[src/rtl/latch_wr_sequencer.sv]
// Clocked writer for a bank of level-sensitive latch words: sequences data setup,
// strobe pulse and data hold so latch inputs never move while a latch is open.
//
// state    | meaning
// ---------+----------------------------------------------------------------
// S_IDLE   | req_ready high, waiting for a request
// S_SETUP  | lat_d driven, all strobes inactive, SETUP cycles
// S_STROBE | selected en/clr/pre strobe active, PULSE cycles
// S_HOLD   | strobes inactive, lat_d held, HOLD cycles; done on the last one
module latch_wr_sequencer #(
  parameter int WIDTH  = 8,
  parameter int DEPTH  = 4,
  parameter int SETUP  = 1,
  parameter int PULSE  = 1,
  parameter int HOLD   = 1,
  parameter bit EN_POL = 1'b1,
  localparam int AW    = (DEPTH > 1) ? $clog2(DEPTH) : 1
) (
  input  logic             clk,
  input  logic             rst_n,
  input  logic             req_valid,
  output logic             req_ready,
  input  logic [1:0]       req_op,
  input  logic [AW-1:0]    req_addr,
  input  logic [WIDTH-1:0] req_data,
  output logic [WIDTH-1:0] lat_d,
  output logic [DEPTH-1:0] lat_en,
  output logic [DEPTH-1:0] lat_clr,
  output logic [DEPTH-1:0] lat_pre,
  output logic             done,
  output logic             err
);

  if (WIDTH < 1 || DEPTH < 1 || SETUP < 0 || SETUP > 15 || PULSE < 1 || PULSE > 15 ||
      HOLD < 0 || HOLD > 15) begin : g_bad_params
    $error("latch_wr_sequencer: parameter out of range");
  end

  typedef enum logic [1:0] {S_IDLE, S_SETUP, S_STROBE, S_HOLD} state_t;

  localparam logic [DEPTH-1:0] EN_OFF   = {DEPTH{~EN_POL}};
  localparam logic [3:0]       SETUP_LD = 4'(SETUP - 1);
  localparam logic [3:0]       PULSE_LD = 4'(PULSE - 1);
  localparam logic [3:0]       HOLD_LD  = 4'(HOLD - 1);
  localparam bit               DONE_AT_ENTRY = (PULSE == 1) && (HOLD == 0);

  state_t          state;
  logic [3:0]      cnt;
  logic [1:0]      op_q;
  logic [AW-1:0]   addr_q;

  logic [1:0]       op_sel;
  logic [AW-1:0]    addr_sel;
  logic             oor_sel;
  logic [DEPTH-1:0] hit, en_act, clr_act, pre_act;

  // In IDLE the strobe pattern is decoded from the live request so that a
  // zero-length setup can assert the strobe on the cycle right after acceptance.
  always_comb begin
    op_sel   = (state == S_IDLE) ? req_op : op_q;
    addr_sel = (state == S_IDLE) ? req_addr : addr_q;
    oor_sel  = (op_sel != 2'b11) && (32'(addr_sel) >= DEPTH);
    hit      = '0;
    for (int i = 0; i < DEPTH; i++) hit[i] = (addr_sel == AW'(i)) && !oor_sel;
    en_act   = EN_OFF;
    clr_act  = '0;
    pre_act  = '0;
    case (op_sel)
      2'b00:   en_act  = EN_OFF ^ hit;
      2'b01:   clr_act = hit;
      2'b10:   pre_act = hit;
      default: clr_act = '1;
    endcase
  end

  always_ff @(posedge clk or negedge rst_n) begin
    if (!rst_n) begin
      state     <= S_IDLE;
      cnt       <= '0;
      op_q      <= '0;
      addr_q    <= '0;
      lat_d     <= '0;
      lat_en    <= EN_OFF;
      lat_clr   <= '0;
      lat_pre   <= '0;
      done      <= 1'b0;
      err       <= 1'b0;
      req_ready <= 1'b1;
    end else begin
      done <= 1'b0;
      err  <= 1'b0;
      case (state)
        S_IDLE: begin
          if (req_valid && req_ready) begin
            op_q      <= req_op;
            addr_q    <= req_addr;
            req_ready <= 1'b0;
            if (req_op == 2'b00) lat_d <= req_data;
            if (SETUP > 0) begin
              state <= S_SETUP;
              cnt   <= SETUP_LD;
            end else begin
              state   <= S_STROBE;
              cnt     <= PULSE_LD;
              lat_en  <= en_act;
              lat_clr <= clr_act;
              lat_pre <= pre_act;
              if (DONE_AT_ENTRY) begin
                done <= 1'b1;
                err  <= oor_sel;
              end
            end
          end
        end
        S_SETUP: begin
          if (cnt == 4'd0) begin
            state   <= S_STROBE;
            cnt     <= PULSE_LD;
            lat_en  <= en_act;
            lat_clr <= clr_act;
            lat_pre <= pre_act;
            if (DONE_AT_ENTRY) begin
              done <= 1'b1;
              err  <= oor_sel;
            end
          end else begin
            cnt <= cnt - 4'd1;
          end
        end
        S_STROBE: begin
          if (cnt == 4'd0) begin
            lat_en  <= EN_OFF;
            lat_clr <= '0;
            lat_pre <= '0;
            if (HOLD > 0) begin
              state <= S_HOLD;
              cnt   <= HOLD_LD;
              if (HOLD == 1) begin
                done <= 1'b1;
                err  <= oor_sel;
              end
            end else begin
              state     <= S_IDLE;
              req_ready <= 1'b1;
            end
          end else begin
            cnt <= cnt - 4'd1;
            // With no hold phase, done lands on the final strobe cycle.
            if (HOLD == 0 && cnt == 4'd1) begin
              done <= 1'b1;
              err  <= oor_sel;
            end
          end
        end
        default: begin
          if (cnt == 4'd0) begin
            state     <= S_IDLE;
            req_ready <= 1'b1;
          end else begin
            cnt <= cnt - 4'd1;
            if (cnt == 4'd1) begin
              done <= 1'b1;
              err  <= oor_sel;
            end
          end
        end
      endcase
    end
  end

endmodule

[config.mk]
export PLATFORM = asap7
export DESIGN_NAME = latch_wr_sequencer
export DESIGN_NICKNAME = d
export VERILOG_FILES = /design/src/rtl/latch_wr_sequencer.sv
export SDC_FILE = /design/constraint.sdc
export NUM_CORES = 1
export LEC_CHECK = 0
export BUFFER_PORTS_ARGS = -buffer_cell BUFx2_ASAP7_75t_R
export CAP_MARGIN = 20
export CORE_MARGIN = 1.5
export CORE_UTILIZATION = 30
export CORNER = BC
export CTS_BUF_LIST = BUFx2_ASAP7_75t_R BUFx4_ASAP7_75t_R BUFx8_ASAP7_75t_R
export CTS_CLUSTER_DIAMETER = 5
export DETAILED_ROUTE_END_ITERATION = 7
export PLACE_DENSITY = 0.58
export SLEW_MARGIN = 20
export SYNTH_ARGS = -nofsm -noshare
export SYNTH_HDL_FRONTEND = slang
export SYNTH_SLANG_ARGS = --single-unit
export TNS_END_PERCENT = 10
[constraint.sdc]
# times in ps, capacitances in fF
create_clock -name clk -period 480 [get_ports clk]
set_input_delay 48 -clock clk [delete_from_list [all_inputs] [get_ports clk]]
set_output_delay 48 -clock clk [all_outputs]
set_load 2 [all_outputs]
### Yosys cells after proc, flatten, opt, wreduce, memory -nomap -nowiden

Cells that the tools add are included.

| operators by class | value |
|---|---|
| multiplexer cells | 28 |
| order comparisons | 0 |
| bitwise operators | 1 |
| div/mod/pow operators | 0 |
| multiply operators | 0 |
| add/sub/neg operators | 1 |
| shift operators | 0 |
| reductions and logical operators | 17 |
| equality and inequality tests | 12 |

Operators with widths:

| cell | number |
|---|---|
| one-hot mux 4 bit (2 select lines) | 5 |
| two-way mux 4 bit | 9 |
| two-way mux 2 bit | 6 |
| AND reduction 3 bit | 3 |
| equality test 2 bit (second input constant) | 4 |
| zero test 2 bit | 4 |
| equality test 2 x 1 -> 1 bit (second input constant) | 3 |
| one-hot mux 2 bit (3 select lines) | 1 |
| OR reduction 2 bit | 3 |
| two-way mux 1 bit | 5 |
| equality test 4 x 1 -> 1 bit (second input constant) | 1 |
| zero test 4 bit | 1 |
| != test 2 bit (second input constant) | 2 |
| one-hot mux 1 bit (2 select lines) | 2 |
| AND reduction 2 bit | 2 |
| AND reduction 4 bit | 1 |
| nonzero test 2 bit | 2 |
| subtractor 4 x 1 -> 4 bit (second input constant) | 1 |
| != test 3 bit (second input constant) | 1 |
| != test 2 x 1 -> 1 bit (second input constant) | 1 |
| logical AND 1 bit | 1 |
| inverter 1 bit | 1 |

| word-level totals | value |
|---|---|
| memories | 0 |
| bits in latches | 0 |
| output and inout bits | 23 |
| RAM bits | 0 |
| register bits after elaboration | 32 |
| word-level logic and storage cells | 69 |
| bits in read-only memories | 0 |

### Longest topological paths before layout

Gate-level depths: netlist (run 1).

| depth | value |
|---|---|
| word-level depth | 7 |
| gate-level depth with buffers | 7 |
| mapped depth without buffers | 4 |

### Worst setup path after synthesis (run 1)

No wires, ideal clock.

| path | value |
|---|---|
| path kind | reg-to-reg |
| from | reg state[0] |
| to | reg lat_en[1] |
| setup time | 14.7 ps |
| arrival | 157.4 ps |
| stages on the path, launching flop included | 7 |
| slack | 307.9 ps |
| path buffers | 3 |
| path through | DFFASRHQNx1 -> BUFx4f -> XOR2x2 -> AND2x2 -> BUFx6f -> BUFx12f -> AO31x2 |

| between the ends | value |
|---|---|
| word-level cells in the longest chain between the ends | 6 |

Ends and longest elaborated chain:

| what | line | source |
|---|---|---|
| start: declaration | 47 | `state_t state;` |
| start signal: assignment | 78 | `state <= S_IDLE;` |
| start signal: assignment | 100 | `state <= S_SETUP;` |
| start signal: assignment | 103 | `state <= S_STROBE;` |
| zero test 2 bit | 60, 61 |  |
| two-way mux 2 bit (on tied branches) | 61, 60 |  |
| equality test 2 x 1 -> 1 bit / zero test 2 bit (equally long branches) | 64, 68 |  |
| two-way mux 4 bit | 68 | `case (op_sel)` |
| two-way mux 4 bit | 116 | `if (cnt == 4'd0) begin` |
| one-hot mux 4 bit (2 select lines) | 92 | `case (state)` |
| end signal: assignment | 105 | `lat_en <= en_act;` |
| end signal: assignment | 119 | `lat_en <= en_act;` |
| end: declaration | 27 | `output logic [DEPTH-1:0] lat_en,` |

Parallel ways exist; a longest one is shown, timed or not. The select of a mux whose other input is x is not followed.
A chain may end at the register's enable or synchronous reset.

### Final worst setup path (run 1)

| path | value |
|---|---|
| from | reg state[0] |
| to | reg lat_d[4] |

| between the ends | value |
|---|---|
| word-level cells in the longest chain between the ends | 2 |

Ends and longest elaborated chain:

| what | line | source |
|---|---|---|
| zero test 2 bit | 92 |  |
| AND reduction 3 bit (no line) | - |  |
| end signal: assignment | 98 | `if (req_op == 2'b00) lat_d <= req_data;` |
| end: declaration | 26 | `output logic [WIDTH-1:0] lat_d,` |

No other way between the ends.

==> results.md, run 1 <==
- Area of the die: 150 um^2
- Die Y-Extent: 12.2 um
- Slew HR: 66.1%
- Share of synthesized registers carrying an async set or reset: 100%
- Portion of the post-synthesis area used by sequential elements: 47.4%
- Routed len/inst: 1.54 um
- Post-Synthesis Cell Area: 25.6 um^2
- M4 WL: 46 um
- IO buf count: 36
- Post-cts hold buffer count: 0
- Fraction of layout instances using a drive strength above 1: 32.2%
- CTS Buffer Depth: 2
- Maximum achievable frequency: 4310 MHz
- Sum of buffers and inverters on the critical path: 0
- Post-CTS setup repair buffer count: 0
- CTS tree: done
- Number of warning messages in the yosys log: 1
- Deepest level of the CTS H-tree: 2
- Dominant cells by area after synthesis: DFFASRHQNx1 47%, INVx1 6.0%, OA21x2 5.2%
- LEAKAGE: 16.9 nW
- Die extent in x: 12.2 um
- Share of the cycle needed by the critical path after routing: 48.3%
- Worst-path fanout max: 16
- Sink count of the clock tree: 32
- Core Box Area: 81.8 um^2
- Number of buffers created by CTS: 5
- Antenna-violating nets left: 0
- I/O pins: 38
- Row count: 33
- Power density over cell area: 4790 nW/um^2
- Critical Path Start Type: flip-flop
- Top-count cell post-synth: INVx1
- Half-perimeter wire length of the detailed placement result: 361 um
- Number of global-route vias before repair: 1561
- Total iterations of the first detailed-routing run: 3
- Crit path DAT: 256 ps
- Total GRT Usage: 3.94%
- First-pass GRT wire length: 764 um
- Worst Setup End Kind: flip-flop
- Mean area per synthesized cell: 0.146 um^2
- Outcome: completed
- Drt first-iter violations: 38
- Worst stage delay on the critical path: 74 ps
- Critical path cell sequence: NAND2x2, OR5x1, NAND2x1, OA21x2
- Count of unique library cells instantiated by Yosys: 33
- Count of mapped cells out of synthesis: 176
- Wire length on M2: 203 um
- Worst Path Class, Setup: flip-flop to flip-flop
- Cell family with most CP delay: simple AND/OR/NAND/NOR gates
- Total Neg Setup Slack: 0 ps
- Routed vias: 1706
- Final setup violation count: 0
- Max-cap violations: 0
- Area leader, netlist: DFFASRHQNx1
- Slowest cell on crit path: OR5x1
- Yosys reg bits: 32
- Transition at the pin with the smallest max-transition slack: 108 ps
- # nets final: 256
- Number of DRC violations after detailed routing: 0
- Layout filler cell count: 427
- Root buf cell: BUFx2
- Inserted Diodes: 0
- Worst VDD drop: 1180 uV
- Worst setup skew after layout: 3.47 ps
- Post-synth top flop: DFFASRHQNx1
- Total Routed Length: 474 um
- Area growth from synthesis to final layout: 20.5%
- Path category of the worst min-delay check: primary input to flip-flop
- Top cells by count, synth: 35 x INVx1, 32 x DFFASRHQNx1, 13 x NAND2x1, 13 x OA21x2, 11 x AO21x1
- Period minus WS final: 232 ps
- Final global-route overflow total: 0
- Number of vias per cell: 5.54
- Tightest hold margin: 22.3 ps
- Data required time at the worst endpoint: 504 ps
- M3 wirelength from detailed routing: 203 um
- Clock-pin slew on the worst setup and hold paths: 24 ps
- Max-slew violation count: 0
- Maximum number of pins on one net before global-route repair: 33
- Insertion delay of the later-clocked pin in the worst-skew pair: 38 ps
- Starting utilization of the core area: 31.3%
- Gates resized, CTS repair: 0
- RSZ-0062 raised after global routing: false
- Final weighted congestion of routability-driven global placement: 0.516
- Fraction of post-synthesis cell area in the top cell type by area: 47.4%
- Final hold violation count: 0
## metrics by stage
| step | util [%] | setup WS (ps) | cells | instance area, um^2 | total power (W) |
|---|---|---|---|---|---|
| finish | 37.7 | 248 | 308 | 30.9 | 0.000148 |
| global route | 37.7 | 242 | 308 | 30.9 | 0.000154 |
| global placement | 36.9 | 260 | 300 | 30.2 | 0.0000908 |
| floorplan | - | 308 | 207 | 27.0 | 0.0000843 |
| CTS | 37.7 | 252 | 308 | 30.9 | 0.000150 |
| detailed placement | 36.9 | 256 | 300 | 30.2 | 0.0000908 |
## cell type report
type | instances | area, um^2 | share of cell area (%)
Clock inverter | 2 | 0.117 | 0.378
Multi-Input combinational cell | 98 | 10.6 | 34.2
Clock buffer | 6 | 0.539 | 1.75
Timing Repair Buffer | 36 | 2.62 | 8.50
Sequential cell | 32 | 12.1 | 39.3
Tap cell | 66 | 1.92 | 6.24
Inverter | 35 | 1.53 | 4.96
Tie cell | 33 | 1.44 | 4.68
## per-layer routing
| metal | track usage [%] | share of wire (%) | vias up |
|---|---|---|---|
| M1 | - | - | 669 |
| M2 | 9.46 | 43 | 937 |
| M3 | 6.49 | 43 | 79 |
| M4 | 2.18 | 9.7 | 21 |
| M5 | 1.40 | 4.2 | 0 |
| M6 | 0 | 0 | 0 |
| M7 | 0 | 0 | - |
## power breakdown
part	switching, W	internal, W	total, W
Combinational	0.00000971	0.00000631	0.0000160
Sequential	0.000000701	0.0000716	0.0000723
Clock	0.0000346	0.0000247	0.0000594
## cell usage in the layout, fill, tap and decap left out, drive strengths merged, types with 8 or more instances in the layout
master,netlist,final
OA21,13,13
AO21,11,11
BUF,9,42
AND3,8,8
TIEHI,1,32
NAND2,14,14
DFFASRHQN,32,32
AND2,9,9
INV,35,37
## registers in the layout (all words and copies together) (netlist names)
register and flops:
op_q 2, lat_d 8, cnt 4, lat_clr 4, lat_pre 4, done 1
addr_q 2, req_ready 1, lat_en 4, state 2
## final timing paths
check | startpoint | to | slack [ps] | cells after the start
worst max-delay path | state[0] | lat_d[4] | 248 | 4
worst min-delay path | req_data[0] | lat_d[0] | 22 | 2
worst max register to register | state[0] | lat_d[4] | 248 | 4
worst min register to register | lat_clr[3] | lat_clr[3] | 39 | 1
max in group asynchronous | rst_n | req_ready | 407 | 1
min in group asynchronous | rst_n | lat_en[2] | 24 | 1
## kinds of logic after synthesis
| family | Yosys count | share of synthesized area (%) |
|---|---|---|
| buf+inv | 44 | 11.1 |
| simple gates | 51 | 18.4 |
| flops | 32 | 47.4 |
| other cells | 2 | 0.341 |
| compound gates | 44 | 20.9 |
| xor+xnor | 3 | 1.88 |
## worst register-to-register path, stage by stage (launching register included)
cell         delay (ps)
DFFASRHQNx1          74
NAND2x2              25
OR5x1                75
NAND2x1              27
OA21x2               18
(Power assumes the default switching activity.)
==> run 2, diff against run 1 <==
==> constraint.sdc (replaced) <==
# times in ps, capacitances in fF
create_clock -name clk -period 220 [get_ports clk]
set_input_delay 22 -clock clk [delete_from_list [all_inputs] [get_ports clk]]
set_output_delay 22 -clock clk [all_outputs]
set_load 2 [all_outputs]
==> run 2 against run 1 <==
Effect of this change: clock-buffer cell count stayed put; cell count increased by 6.2%; final area increased by 4.8%; highest routed layer unchanged.
==> results.md, run 2 (synthesized netlist as in run 1, its figures left out) <==
- Outcome: completed
- Crit path DAT: 223 ps
- Drt first-iter violations: 16
- LEAKAGE: 18.2 nW
- Most frequent cells in the layout: 54 x BUFx2, 35 x INVx1, 32 x DFFASRHQNx1, 32 x TIEHIx1
- Fraction of layout instances using a drive strength above 1: 37.2%
- Worst VDD drop: 2310 uV
- Total Neg Setup Slack: 0 ps
- Core Box Area: 81.8 um^2
- Starting utilization of the core area: 31.3%
- Insertion delay of the later-clocked pin in the worst-skew pair: 37 ps
- Maximum achievable frequency: 5020 MHz
- Number of vias per cell: 5.38
- CTS Buffer Depth: 2
- Max-cap violations: 0
- Post-route worst setup slack: 21.0 ps
- RSZ-0062 raised after global routing: false
- Post-place setup slack: 24.0 ps
- Most frequent standard cell in the layout excluding fill and tap cells: BUFx2
- CTS tree: done
- Worst-path fanout max: 16
- Transition at the pin with the smallest max-transition slack: 68.1 ps
- Share of the cycle needed by the critical path after routing: 90.5%
- Data required time at the worst endpoint: 244 ps
- Area of the die: 150 um^2
- Routed vias: 1758
- I/O pins: 38
- Die Y-Extent: 12.2 um
- Number of global-route vias before repair: 1629
- Slowest cell on crit path: DFFASRHQNx1
- Sum of internal, switching and leakage power: 0.000327 W
- Root buf cell: BUFx2
- Final weighted congestion of routability-driven global placement: 0.514
- Layout filler cell count: 424
- Number of DRC violations after detailed routing: 0
- Total iterations of the first detailed-routing run: 2
- Final hold violation count: 0
- Post-CTS setup repair buffer count: 0
- Final global-route overflow total: 0
- R2r startpoint: state[1]
- Worst Setup End Kind: flip-flop
- Multi-input logic area: 10.6 um^2
- Half-perimeter wire length of the detailed placement result: 374 um
- Deepest level of the CTS H-tree: 2
- Worst stage delay on the critical path: 68 ps
- Inserted Diodes: 0
- Endpoint of the most critical register-to-register path: lat_pre[0]
- Sink count of the clock tree: 32
- Register cell area after layout: 12.1 um^2
- Clock-pin slew on the worst setup and hold paths: 22 ps
- Largest register FFs: 8
- Path category of the worst min-delay check: primary input to flip-flop
- Max-slew violation count: 0
- Row count: 33
- Antenna-violating nets left: 0
- Hold EP: lat_d[0]
- Final setup violation count: 0
- Total GRT Usage: 4.19%
- Period minus WS final: 199 ps
- Min-delay src: req_data[0]
- IO buf count: 36
- Critical Path Start Type: flip-flop
- First-pass GRT wire length: 819 um
- Slew HR: 78.7%
- Worst setup skew after layout: 2.75 ps
- Number of buffers created by CTS: 5
- Total Routed Length: 491 um
- # nets final: 275
- Routed len/inst: 1.50 um
- Largest register by flop count: lat_d
- Hold path depth: 3
- Setup slack on the worst flop-to-flop path: 21 ps
- Power density over cell area: 10100 nW/um^2
- R2r worst-path depth: 4
- Die extent in x: 12.2 um
- Worst Path Class, Setup: flip-flop to flip-flop
- Critical path cell sequence: XOR2x2, AND2x2, OAI21x1, OAI22x1
- Maximum number of pins on one net before global-route repair: 21
- Area growth from synthesis to final layout: 26.2%
[run 2: report_power, final]
part	total [W]	internal, W	switching (W)	leakage [nW]
combinational	0.0000405	0.0000181	0.0000225	14.1
clock	0.000129	0.0000539	0.0000749	0.435
sequential	0.000158	0.000156	0.00000156	3.69
[run 2: worst max path at each step]
stage / cells after the start / startpoint / slack (ps) / to
floorplan: 6 / state[0] / 48 / lat_en[1]
global placement: 4 / state[1] / 28 / lat_pre[0]
detailed placement: 4 / state[1] / 24 / lat_pre[0]
CTS: 4 / state[1] / 21 / lat_pre[0]
global route: 4 / state[1] / 14 / lat_pre[0]
finish: 4 / state[1] / 21 / lat_pre[0]
[run 2: worst max-delay path: cells and delay by family, from the launching register on]
family / cells / cell delay (ps)
flip-flops: 1 / 68
XOR/XNOR: 1 / 35
AND/OR/NAND/NOR: 1 / 38
AO/OA/AOI/OAI: 2 / 41
[run 2: metrics by stage]
stage / util, % / area (um^2) / cells / hold WS [ps]
5_1_grt: 39.5 / 32.3 / 327 / 5.99
2_1_floorplan: - / 27.0 / 207 / -3.79
3_5_place_dp: 37.6 / 30.7 / 306 / 26.5
3_3_place_gp: 37.6 / 30.7 / 306 / 26.0
6_report: 39.5 / 32.3 / 327 / 8.59
4_1_cts: 39.5 / 32.3 / 327 / 6.75
[run 2: timing repair]
item | 4_1_cts | 5_1_grt
hold buffers | 13 | 0
hold endpoints to repair | 21 | 0
resized for setup | 0 | 0
[run 2: layout make-up]
cell class                 instances  share of cell area (%)
sequential                        32                    37.5
multi-input combinational         98                    32.6
timing repair buffer              55                    12.7
tap                               66                    5.95
inverter                          35                    4.73
tie                               33                    4.46
clock buffer                       6                    1.67
clock inverter                     2                   0.361
[run 2: routing by layer]
layer	wire length (um)	global-route usage (%)	vias to the layer above
M1	-	-	707
M2	220	10.2	948
M3	208	7.26	81
M4	40	1.70	22
M5	22	1.51	0
M6	0	0	0
M7	0	0	-
==> run 3, diff against run 2 <==
--- a/config.mk
+++ b/config.mk
@@ -14,6 +14,7 @@
 export CTS_CLUSTER_DIAMETER = 5
 export DETAILED_ROUTE_END_ITERATION = 7
 export PLACE_DENSITY = 0.58
+export RECOVER_POWER = 25
 export SLEW_MARGIN = 20
 export SYNTH_ARGS = -nofsm -noshare
 export SYNTH_HDL_FRONTEND = slang
==> run 3 against run 2 <==
Effect of this change: via count is 0.34% lower; clock power barely moved; sequential cell count is the same; setup slack is the same; combinational power about the same; non-clock buffer count stayed put; fmax did not move; critical path depth stayed put; critical endpoint unchanged.
==> results.md, run 3 (synthesized netlist as in run 1, its figures left out) <==
- Total GRT Usage: 4.19%
- Largest register by flop count: lat_d
- CTS tree: done
- Inserted Diodes: 0
- Post-place setup slack: 24.0 ps
- Worst Path Class, Setup: flip-flop to flip-flop
- Final hold violation count: 0
- Register cell area after layout: 12.1 um^2
- Outcome: completed
- Deepest level of the CTS H-tree: 2
- Final setup violation count: 0
- Root buf cell: BUFx2
- Maximum achievable frequency: 5020 MHz
- Placed insts: 306
- M3 wirelength from detailed routing: 208 um
- Row count: 33
- First-pass GRT wire length: 819 um
- Most frequent cells in the layout: 55 x BUFx2, 35 x INVx1, 32 x DFFASRHQNx1, 32 x TIEHIx1
- Die Y-Extent: 12.2 um
- Final global-route overflow total: 0
- Worst VDD drop: 2310 uV
- Placement Cell Area: 30.7 um^2
- Critical Path Start Type: flip-flop
- Worst Setup End Kind: flip-flop
- Maximum number of pins on one net before global-route repair: 21
- Most frequent standard cell in the layout excluding fill and tap cells: BUFx2
- Transition at the pin with the smallest max-transition slack: 68.1 ps
- Worst setup skew after layout: 2.75 ps
- Total iterations of the first detailed-routing run: 2
- Power density over cell area: 10100 nW/um^2
- Max-slew violation count: 0
- Insertion delay of the later-clocked pin in the worst-skew pair: 37 ps
- Multi-input logic area: 10.6 um^2
- Data required time at the worst endpoint: 244 ps
- Number of global-route vias before repair: 1629
- Post-CTS setup repair buffer count: 0
- M4 WL: 40 um
- Post-route worst setup slack: 21.0 ps
- RSZ-0062 raised after global routing: false
- Die extent in x: 12.2 um
- Largest register FFs: 8
- LEAKAGE: 18.2 nW
- I/O pins: 38
- Drt first-iter violations: 16
- Fraction of layout instances using a drive strength above 1: 37.2%
- Max-cap violations: 0
- Routed vias: 1752
- Number of vias per cell: 5.36
- Worst-path fanout max: 16
- Crit path DAT: 223 ps
- Sink count of the clock tree: 32
- Area growth from synthesis to final layout: 26.2%
- R2r worst-path depth: 4
- Final weighted congestion of routability-driven global placement: 0.514
- Period minus WS final: 199 ps
- CTS Buffer Depth: 2
- Clock-pin slew on the worst setup and hold paths: 22 ps
- IO buf count: 36
- Post-layout utilization of the core: 39.5%
- Number of buffers created by CTS: 5
- Hold path depth: 3
- Total Routed Length: 491 um
- Routed len/inst: 1.50 um
- Slowest cell on crit path: DFFASRHQNx1
- Core Box Area: 81.8 um^2
- Layout filler cell count: 425
- Antenna-violating nets left: 0
- # nets final: 275
- Worst stage delay on the critical path: 68 ps
- Share of the cycle needed by the critical path after routing: 90.5%
- Wire length on M2: 220 um
- Area of the die: 150 um^2
- Total Neg Setup Slack: 0 ps
- Design area: 32.3 um^2
- Number of DRC violations after detailed routing: 0
- Critical path cell sequence: XOR2x2, AND2x2, OAI21x1, OAI22x1
- Slew HR: 78.7%
- Starting utilization of the core area: 31.3%
- Number of non-filler instances in the completed layout: 327
- Path category of the worst min-delay check: primary input to flip-flop
- Half-perimeter wire length of the detailed placement result: 374 um
==> run 3: cell count changes in the layout (fill, tap and decap cells not counted) <==
cell / change
BUFx3: -1
BUFx2: +1
==> run 3: critical path: cells and delay by family, from the launching register on <==
kind,cells,cell delay [ps]
flops,1,68
compound gates,2,41
simple gates,1,38
xor+xnor,1,35
==> run 3: layout make-up <==
cell class / instances / share of cell area, %
tie cells: 33 / 4.47
inverters: 35 / 4.74
multi-input cells: 98 / 32.7
well taps: 66 / 5.95
repair buffers: 55 / 12.6
clock inverters: 2 / 0.361
flip-flops and latches: 32 / 37.5
clock buffers: 6 / 1.67
==> run 3: final timing paths <==
kind	from	to	slack, ps
worst max-delay path	state[1]	lat_pre[0]	21
worst min-delay path	req_data[0]	lat_d[0]	9
worst max register to register	state[1]	lat_pre[0]	21
worst min register to register	lat_pre[2]	lat_pre[2]	39
max in group asynchronous	rst_n	cnt[0]	160
min in group asynchronous	rst_n	req_ready	10
==> run 3: power breakdown <==
part / leakage, nW / internal (W) / switching, W / total, W
clock: 0.435 / 0.0000539 / 0.0000749 / 0.000129
sequential: 3.69 / 0.000156 / 0.00000156 / 0.000158
combinational: 14.1 / 0.0000179 / 0.0000224 / 0.0000404
total: 18.2 / 0.000228 / 0.0000989 / 0.000327
==> run 3: metal layers <==
metal	track usage [%]	share of wire [%]
M2	10.2	45
M3	7.26	42
M4	1.70	8.1
M5	1.51	4.5
M6	0	0
M7	0	0
==> run 3: what timing repair did <==
| item | in CTS | in global routing |
|---|---|---|
| hold endpoints to repair | 21 | 0 |
| hold buffers | 13 | 0 |
| resized for setup | 0 | 0 |
==> run 3: stage by stage <==
step	total power, W	hold WS [ps]
global placement	0.000198	26.0
global route	0.000341	5.99
CTS	0.000333	6.75
floorplan	0.000184	-3.79
detailed placement	0.000198	26.5
finish	0.000327	8.59
